**src/rtl/axi_pkg.sv**
```systemverilog
// ---------------------------------------------------------------------------
// axi_pkg
// Shared definitions for the bus test fabric: the data-bus width and the
// three-state handshake FSM encoding used by the master and slave FSMs.
// ---------------------------------------------------------------------------
package axi_pkg;

    localparam int AXI_DW = 32;

    // FSM state encodings, shared with slave-side FSMs.
    localparam logic [1:0] IDLE = 2'd0;
    localparam logic [1:0] SEND = 2'd1;
    localparam logic [1:0] DONE = 2'd2;

endpackage : axi_pkg

```
**src/rtl/axi_wr_master.sv**
```systemverilog
// ---------------------------------------------------------------------------
// axi_wr_master
// W-channel write-data transmitter. A key pulse in IDLE starts one burst of
// data_len beats carrying DATA_BASE, DATA_BASE+1, ... (32-bit wrap). Beats
// move on VALID/READY handshakes; M_WLAST flags the final beat. After the
// last beat is accepted, done pulses for one cycle and the block returns to
// IDLE. Every output is registered.
//
// Ports:
//   clk       in   system clock, rising edge
//   rstn      in   asynchronous active-low reset
//   key       in   burst start, sampled each rising edge (IDLE only)
//   M_WREADY  in   slave ready
//   M_WVALID  out  beat valid
//   M_WDATA   out  beat payload (AXI_DW bits)
//   M_WLAST   out  final beat of the burst
//   busy      out  burst in progress (SEND and DONE states)
//   done      out  one-cycle pulse after the last beat is accepted
// ---------------------------------------------------------------------------
module axi_wr_master
    import axi_pkg::*;
#(
    parameter int          data_len  = 256,
    parameter logic [31:0] DATA_BASE = 32'h0000_0000
) (
    input  logic              clk,
    input  logic              rstn,
    input  logic              key,
    input  logic              M_WREADY,
    output logic              M_WVALID,
    output logic [AXI_DW-1:0] M_WDATA,
    output logic              M_WLAST,
    output logic              busy,
    output logic              done
);

    // One spare bit keeps the counter width sane when data_len is a power
    // of two and still gives a 1-bit counter when data_len == 1.
    localparam int            CW       = $clog2(data_len) + 1;
    localparam logic [CW-1:0] LAST_IDX = CW'(data_len - 1);
    localparam logic          SINGLE   = (data_len == 1);

    logic [1:0]    state;
    logic [CW-1:0] cnt;
    logic [CW-1:0] cnt_nxt;
    logic          xfer;

    assign xfer    = M_WVALID && M_WREADY;
    assign cnt_nxt = cnt + CW'(1);

    // NOTE: all state and outputs update with non-blocking assignments so
    // every register samples pre-edge values and the block order is irrelevant.
    always_ff @(posedge clk or negedge rstn) begin
        if (!rstn) begin
            state    <= IDLE;
            cnt      <= '0;
            M_WVALID <= 1'b0;
            M_WDATA  <= '0;
            M_WLAST  <= 1'b0;
            busy     <= 1'b0;
            done     <= 1'b0;
        end else begin
            case (state)
                IDLE: begin
                    done <= 1'b0;
                    if (key) begin
                        state    <= SEND;
                        cnt      <= '0;
                        M_WVALID <= 1'b1;
                        M_WDATA  <= DATA_BASE;
                        M_WLAST  <= SINGLE;
                        busy     <= 1'b1;
                    end
                end

                SEND: begin
                    // Without a handshake everything holds, so VALID cannot
                    // drop and DATA/LAST stay stable across stalls.
                    if (xfer) begin
                        if (M_WLAST) begin
                            state    <= DONE;
                            M_WVALID <= 1'b0;
                            M_WDATA  <= '0;
                            M_WLAST  <= 1'b0;
                            done     <= 1'b1;
                        end else begin
                            cnt     <= cnt_nxt;
                            M_WDATA <= M_WDATA + 32'd1;
                            M_WLAST <= (cnt_nxt == LAST_IDX);
                        end
                    end
                end

                DONE: begin
                    state <= IDLE;
                    done  <= 1'b0;
                    busy  <= 1'b0;
                end

                default: begin
                    state    <= IDLE;
                    cnt      <= '0;
                    M_WVALID <= 1'b0;
                    M_WDATA  <= '0;
                    M_WLAST  <= 1'b0;
                    busy     <= 1'b0;
                    done     <= 1'b0;
                end
            endcase
        end
    end

endmodule : axi_wr_master

```
**config.mk**
```make
export PLATFORM = asap7
export DESIGN_NAME = axi_wr_master
export DESIGN_NICKNAME = d
export VERILOG_FILES = /design/src/rtl/axi_pkg.sv /design/src/rtl/axi_wr_master.sv
export SDC_FILE = /design/constraint.sdc
export NUM_CORES = 1
export LEC_CHECK = 0
export BUFFER_PORTS_ARGS = -buffer_cell BUFx2_ASAP7_75t_R
export CORE_AREA = 1 1 10.5 10.7
export CORNER = TC
export CTS_CLUSTER_DIAMETER = 40
export DETAILED_ROUTE_END_ITERATION = 16
export DIE_AREA = 0 0 11.5 11.7
export GPL_TIMING_DRIVEN = 0
export PLACE_DENSITY = 0.71
export SYNTH_ARGS = -nofsm -noshare
export SYNTH_HDL_FRONTEND = slang
export SYNTH_SLANG_ARGS = --single-unit
export TNS_END_PERCENT = 5
```
**constraint.sdc**
```tcl
# times in ps, capacitances in fF
create_clock -name clk -period 730 [get_ports clk]
set_input_delay 146 -clock clk [delete_from_list [all_inputs] [get_ports clk]]
set_output_delay 146 -clock clk [all_outputs]
set_load 1 [all_outputs]
```
==> results of run 1 <==
-- sequential cells by signal, summed over array words and instances, names as in the netlist --
register and count:
state 2, M_WDATA 32, cnt 9, M_WLAST 1
M_WVALID 1, busy 1, done 1
-- report_power, final --
part	leakage (nW)	internal (W)	switching, W
Clock	0.853	0.0000141	0.0000257
Combinational	20.3	0.0000315	0.0000247
Sequential	7.76	0.0000791	0.0000217
-- synthesized netlist by cell type --
library cell and n:
OR4x2_ASAP7_75t_R 1, OR3x1_ASAP7_75t_R 22, AO21x1_ASAP7_75t_R 10, NOR3x1_ASAP7_75t_R 1, XNOR2x2_ASAP7_75t_R 5, OA211x2_ASAP7_75t_R 5, OAI21x1_ASAP7_75t_R 23, AND5x1_ASAP7_75t_R 2
OR4x1_ASAP7_75t_R 14, AND2x2_ASAP7_75t_R 8, BUFx2_ASAP7_75t_R 11, INVx1_ASAP7_75t_R 42, TIEHIx1_ASAP7_75t_R 1, AND3x1_ASAP7_75t_R 16, NAND2x1_ASAP7_75t_R 14, OR2x2_ASAP7_75t_R 9
AO32x1_ASAP7_75t_R 2, NOR2x1_ASAP7_75t_R 2, AND3x2_ASAP7_75t_R 1, DFFASRHQNx1_ASAP7_75t_R 47, BUFx3_ASAP7_75t_R 1, OR5x1_ASAP7_75t_R 3, AOI21x1_ASAP7_75t_R 8, OA21x2_ASAP7_75t_R 8
-- worst max-delay path: cells and delay by family (launching register included) --
kind / cells / cell delay [ps]
AO/OA/AOI/OAI: 1 / 20
AND/OR/NAND/NOR: 5 / 169
buffers and inverters: 2 / 75
flip-flops: 1 / 89
-- final cells by class --
| cell class | count | area [um2] |
|---|---|---|
| clock inverter | 2 | 0.175 |
| tap | 70 | 2.04 |
| inverter | 42 | 1.84 |
| buffer | 12 | 0.889 |
| sequential | 47 | 17.8 |
| clock buffer | 6 | 0.569 |
| multi-input combinational | 154 | 15.5 |
| timing repair buffer | 39 | 2.84 |
| tie | 47 | 2.06 |
| fill | 507 | 45.5 |
-- stage by stage --
step                      total power [W]  utilization [%]  setup slack (ps)
after global routing             0.000205             49.0               342
after CTS                        0.000199             49.0               357
after detailed placement         0.000160             48.2               320
final                            0.000197             49.0               353
after floorplan                  0.000141                -               356
after global placement           0.000158             48.2               321
-- worst max-delay path by stage --
stage / depth (start not counted) / startpoint / to
after floorplan: 8 / M_WREADY / M_WDATA[23]$_DFFE_PN0P_
after global placement: 9 / M_WREADY / M_WDATA[21]$_DFFE_PN0P_
after detailed placement: 9 / M_WREADY / M_WDATA[26]$_DFFE_PN0P_
after CTS: 7 / M_WDATA[19]$_DFFE_PN0P_ / M_WDATA[30]$_DFFE_PN0P_
after global routing: 8 / M_WDATA[10]$_DFFE_PN0P_ / M_WDATA[23]$_DFFE_PN0P_
final: 8 / M_WDATA[10]$_DFFE_PN0P_ / M_WDATA[26]$_DFFE_PN0P_
-- logic make-up (layout without fill, tap and decap cells) --
logic type,Yosys count,in the layout
compound gates,56,56
other cells,1,47
simple gates,93,93
xor+xnor,5,5
buf+inv,54,101
flops,47,47
-- routing by layer --
metal | share of wire (%) | vias to the layer above
M7 | 0 | -
M3 | 51 | 141
M5 | 2.6 | 0
M6 | 0 | 0
M4 | 8.8 | 21
M2 | 38 | 1446
M1 | - | 999
==> reports/results.md, run 1 <==
## Timing
* number of pins exceeding their max-slew limit in the final report: 0
* Setup-failing EPs final: 0
* Total Neg Setup Slack: 0 ps
* Slew @ Worst Pin: 205 ps
* top achievable clock speed: 2650 MHz
* crit path time final: 377 ps
* Fin. Hold Viols: 0
* clock tree skew after final layout: 7.75 ps
* hold slack: 57.8 ps
* relative max-transition margin: 35.8%
* part of the cycle the worst path needs: 51.6%
* RSZ-0062 raised after global routing: false

## Worst setup path
* worst-path cell with the longest stage delay: DFFASRHQNx1_ASAP7_75t_R
* sort of element at the start of the critical path: flop
* cell breakdown of the critical path: OR4x1 > OR3x1 > OR3x1 > OR2x2 > BUFx2 > BUFx2 > OAI21x1 > AND3x1
* worst-path fanout max: 10
* register-to-register setup slack: 353 ps
* start of the worst register-to-register path: M_WDATA[10]$_DFFE_PN0P_
* type of the worst setup path: reg -> reg
* Reg2Reg Depth: 8
* Critical Path End Type: flop
* endpoint of the lowest-slack register-to-register path: M_WDATA[26]$_DFFE_PN0P_
* biggest cell delay along the critical path: 89 ps
* endpoint arrival time on the critical path: 417 ps
* endpoint required time on the critical path: 771 ps

## Clock network
* # clock sinks: 47
* CTS Hold Bufs: 0
* Max H-tree Level: 2
* # Post-CTS Setup Buffers: 0
* clock latency on the worst-skew pair: 59 ps
* maximum number of buffers from clock root to sink: 2
* total clock buffers created by CTS: 5
* post-cts sizing count: 0
* TritonCTS clock tree: built
* CTS root buffer: BUFx2_ASAP7_75t_R
* clock slew seen by the registers of the worst setup and hold paths: 48 ps

## Synthesis
* synth warn: 1
* portion of the post-synthesis area used by sequential elements: 49.3%
* dominant cells by area after synthesis: DFFASRHQNx1_ASAP7_75t_R 49%, OAI21x1_ASAP7_75t_R 7.4%, OR3x1_ASAP7_75t_R 5.3%, INVx1_ASAP7_75t_R 5.1%, OR4x1_ASAP7_75t_R 4.0%
* XOR/XNOR Fraction of Synth Area: 2.22%
* number of synthesized register bits: 47
* average cell area after synthesis: 0.141 um2
* combinational family with the most area after synthesis: simple AND/OR/NAND/NOR gates
* share of Yosys cell area claimed by the top area cell type: 49.3%
* cell taking the most area after synthesis: DFFASRHQNx1_ASAP7_75t_R
* synthesized cell area: 36.1 um2
* compound-cell area share of the yosys netlist: 17.0%
* Syn Inst Count: 256
* number of distinct standard cells referenced by the synthesized netlist: 24
* adder and majority gate portion of the synthesized area: 0%
* area share of and/or/nand/nor cells after synthesis: 23.8%

## Floorplan
* area of the die: 135 um2
* initial core utilization: 40.4%
* core area: 89.3 um2
* Chip Width: 11.5 um
* Die Span Y: 11.7 um
* num rows: 35
* ports placed on the boundary: 40

## Routing
* wire per inst: 1.55 um
* first-pass detailed-route iteration total: 4
* routed length on M2: 245 um
* post-route antenna net violation count: 0
* total DRC errors in the routed layout: 0
* mean number of vias per cell: 6.22
* Iteration-0 DRC Markers: 102
* M3 layer wire length in the routed design: 329 um
* final wirelength: 649 um
* number of vias in the routed layout: 2607
* DR WL M4: 57 um

## Worst hold path
* end point of the worst hold path: done$_DFFE_PN0P_
* source of the worst hold timing path: done$_DFFE_PN0P_
* Hold Path Class: reg -> reg
* Min-Delay Path Depth: 1

## Global routing
* GRT Util Overall: 6.07%
* Overflow after GRT: 0
* GR peak layer: M2
* global-route wire length before repair: 1.10 mm
* M3 track utilization from global routing: 12.8%
* GR M2 Demand/Resource: 13.9%
* GR Util M4: 1.65%
* vias in the first global route: 2474
* maximum number of pins on one net before global-route repair: 48

## Final layout
* final-stage net count: 352
* number of standard cells in the final layout excluding fillers: 419
* Non-Filler Cell Area, Final: 43.8 um2
* share of layout cells above drive strength 1: 27.5%
* most common library cell in the layout ignoring fill and taps: BUFx2_ASAP7_75t_R
* commonest cells after routing, fill and taps aside: 55 x BUFx2_ASAP7_75t_R, 47 x DFFASRHQNx1_ASAP7_75t_R, 47 x TIEHIx1_ASAP7_75t_R, 42 x INVx1_ASAP7_75t_R, 23 x OAI21x1_ASAP7_75t_R
* synthesis-to-layout area growth: 21.2%
* Ant. Diodes: 0

## Place
* cell count after placement: 411
* DP HPWL: 481 um
* Port Buf Inserts: 39
* placed inst area: 43.0 um2
* RePlAce Congestion: 0.531

## Power
* Worst IR Drop VDD: 1010 uV
* power density over the cells: 4500 nW/um2
* LEAKAGE: 29.0 nW

## Status
* outcome: complete, no violations

## Flow run
* max-cap violation count: 0

Note: power is estimated with default switching activity, not from simulation.
==> run 2, diff against run 1 <==
Settings changed: PLACE_DENSITY 0.71 to 0.74.
Clock period 730 ps to 340 ps, I/O delays scaled along.
==> reports/results.md, run 2 (synthesized netlist as in run 1, its figures left out) <==
## Timing
* Total Neg Setup Slack: -6.70 ps
* Slew @ Worst Pin: 200 ps
* Setup-failing EPs final: 1
* clock tree skew after final layout: 6.80 ps
* crit path time final: 347 ps
* relative max-transition margin: 37.4%
* top achievable clock speed: 2880 MHz
* RSZ-0062 raised after global routing: true
* part of the cycle the worst path needs: 102%
* minimum setup slack in the final design: -6.70 ps
* number of pins exceeding their max-slew limit in the final report: 0
* Fin. Hold Viols: 0

## Power
* Worst IR Drop VDD: 2760 uV
* power density over the cells: 9430 nW/um2
* LEAKAGE: 31.6 nW

## Clock network
* maximum number of buffers from clock root to sink: 2
* # clock sinks: 47
* clock latency on the worst-skew pair: 57 ps
* CTS root buffer: BUFx2_ASAP7_75t_R
* total clock buffers created by CTS: 5
* clock slew seen by the registers of the worst setup and hold paths: 41 ps
* CTS Hold Bufs: 0
* TritonCTS clock tree: built
* Max H-tree Level: 2

## Final layout
* flip-flop count of the largest register, all copies and words added: 32
* number of standard cells in the final layout excluding fillers: 437
* final-stage net count: 370
* total area of sequential cells: 17.8 um2
* share of layout cells above drive strength 1: 31.3%
* filler cell count: 496
* top register by number of flip-flops: M_WDATA
* synthesis-to-layout area growth: 25.4%
* commonest cells after routing, fill and taps aside: 54 x BUFx2_ASAP7_75t_R, 47 x DFFASRHQNx1_ASAP7_75t_R, 47 x TIEHIx1_ASAP7_75t_R, 41 x INVx1_ASAP7_75t_R, 23 x OAI21x1_ASAP7_75t_R
* most common library cell in the layout ignoring fill and taps: BUFx2_ASAP7_75t_R
* biggest registers after layout: M_WDATA: 32 flops, cnt: 9 flops, state: 2 flops
* area of the multi-input gates: 15.5 um2
* Ant. Diodes: 0

## Worst hold path
* Min-Delay Path Depth: 2
* end point of the worst hold path: M_WVALID$_DFFE_PN0P_
* Hold Path Class: in -> reg
* source of the worst hold timing path: key

## Routing
* wire per inst: 1.59 um
* DR WL M4: 63 um
* post-route antenna net violation count: 0
* mean number of vias per cell: 6.02
* M3 layer wire length in the routed design: 357 um
* number of vias in the routed layout: 2630
* routed length on M2: 253 um
* total DRC errors in the routed layout: 0
* first-pass detailed-route iteration total: 3
* final wirelength: 695 um
* Iteration-0 DRC Markers: 114

## Place
* cell count after placement: 411
* RePlAce Congestion: 0.530
* DP HPWL: 496 um
* Port Buf Inserts: 39

## Worst setup path
* register-to-register setup slack: -7 ps
* sort of element at the start of the critical path: flop
* worst-path cell with the longest stage delay: DFFASRHQNx1_ASAP7_75t_R
* cell breakdown of the critical path: OR5x1 > BUFx3 > OR4x2 > OR5x1 > OR4x1 > NAND2x1 > AND3x2
* endpoint of the lowest-slack register-to-register path: M_WDATA[30]$_DFFE_PN0P_
* Reg2Reg Depth: 7
* buffer and inverter count on the worst path: 1
* start of the worst register-to-register path: M_WDATA[20]$_DFFE_PN0P_
* biggest cell delay along the critical path: 69 ps
* cell family with most CP delay: simple AND/OR/NAND/NOR gates
* endpoint required time on the critical path: 381 ps
* Critical Path End Type: flop
* endpoint arrival time on the critical path: 388 ps
* worst-path fanout max: 6
* type of the worst setup path: reg -> reg
* CP most frequent cell: OR5x1_ASAP7_75t_R

## Global routing
* vias in the first global route: 2539
* maximum number of pins on one net before global-route repair: 48
* Overflow after GRT: 0
* GRT Util Overall: 6.53%
* global-route wire length before repair: 1.17 mm

## Flow run
* max-cap violation count: 0

## Status
* outcome: finished with violations
* violations in the final reports: setup timing

## Floorplan
* initial core utilization: 40.4%
* Chip Width: 11.5 um
* num rows: 35
* core area: 89.3 um2
* ports placed on the boundary: 40
* Die Span Y: 11.7 um
* area of the die: 135 um2

run 2: cell types whose count changed in the layout (fill, tap and decap cells not counted), sizes merged:
| cell | change |
|---|---|
| BUF | +18 |
run 2: power by group:
part           switching, W  total (W)  internal (W)  leakage, nW
Combinational     0.0000642   0.000145     0.0000806         23.3
Sequential        0.0000392   0.000209      0.000170         7.76
Clock             0.0000524  0.0000729     0.0000204        0.563
run 2: cell type report:
class / count / area share (%)
plain buffers: 12 / 2.16
clock buffers: 6 / 0.966
clock inverters: 2 / 0.322
inverters: 42 / 4.09
multi-input cells: 154 / 34.3
flip-flops and latches: 47 / 39.4
well taps: 70 / 4.51
tie cells: 47 / 4.54
repair buffers: 57 / 9.76
run 2: worst max-delay path by stage:
stage / from / end / depth (start not counted)
2_1_floorplan: M_WDATA[18]$_DFFE_PN0P_ / M_WDATA[30]$_DFFE_PN0P_ / 7
3_3_place_gp: M_WDATA[10]$_DFFE_PN0P_ / M_WDATA[23]$_DFFE_PN0P_ / 8
3_5_place_dp: M_WDATA[10]$_DFFE_PN0P_ / M_WDATA[23]$_DFFE_PN0P_ / 8
4_1_cts: M_WDATA[20]$_DFFE_PN0P_ / M_WDATA[30]$_DFFE_PN0P_ / 7
5_1_grt: M_WDATA[20]$_DFFE_PN0P_ / M_WDATA[30]$_DFFE_PN0P_ / 7
6_report: M_WDATA[20]$_DFFE_PN0P_ / M_WDATA[30]$_DFFE_PN0P_ / 7
run 2: per-layer routing:
metal	vias up	GRT usage [%]	share of wire [%]
M3	123	13.8	51
M1	1035	-	-
M5	0	1.61	2.9
M2	1448	14.4	36
M4	24	2.00	9.1
M6	0	0	0
M7	-	0	0
run 2: what timing repair did:
item,CTS,global route
endpoints found under the setup margin,15,10
setup buffers,13,5
resized for setup,2,3
pin swaps,0,3
hold endpoints to repair,0,0
gates cloned,0,0
run 2: metrics by stage:
step / hold slack (ps) / setup WS, ps / cell area [um2] / power (W) / util [%]
after floorplan: 46.8 / -4.71 / 38.1 / 0.000303 / -
after global placement: 58.5 / -21.2 / 43.0 / 0.000340 / 48.2
after detailed placement: 60.0 / -22.4 / 43.0 / 0.000343 / 48.2
after CTS: 34.2 / -6.38 / 44.8 / 0.000429 / 50.1
after global routing: 32.3 / -10.1 / 45.3 / 0.000446 / 50.7
final: 36.7 / -6.70 / 45.3 / 0.000427 / 50.7
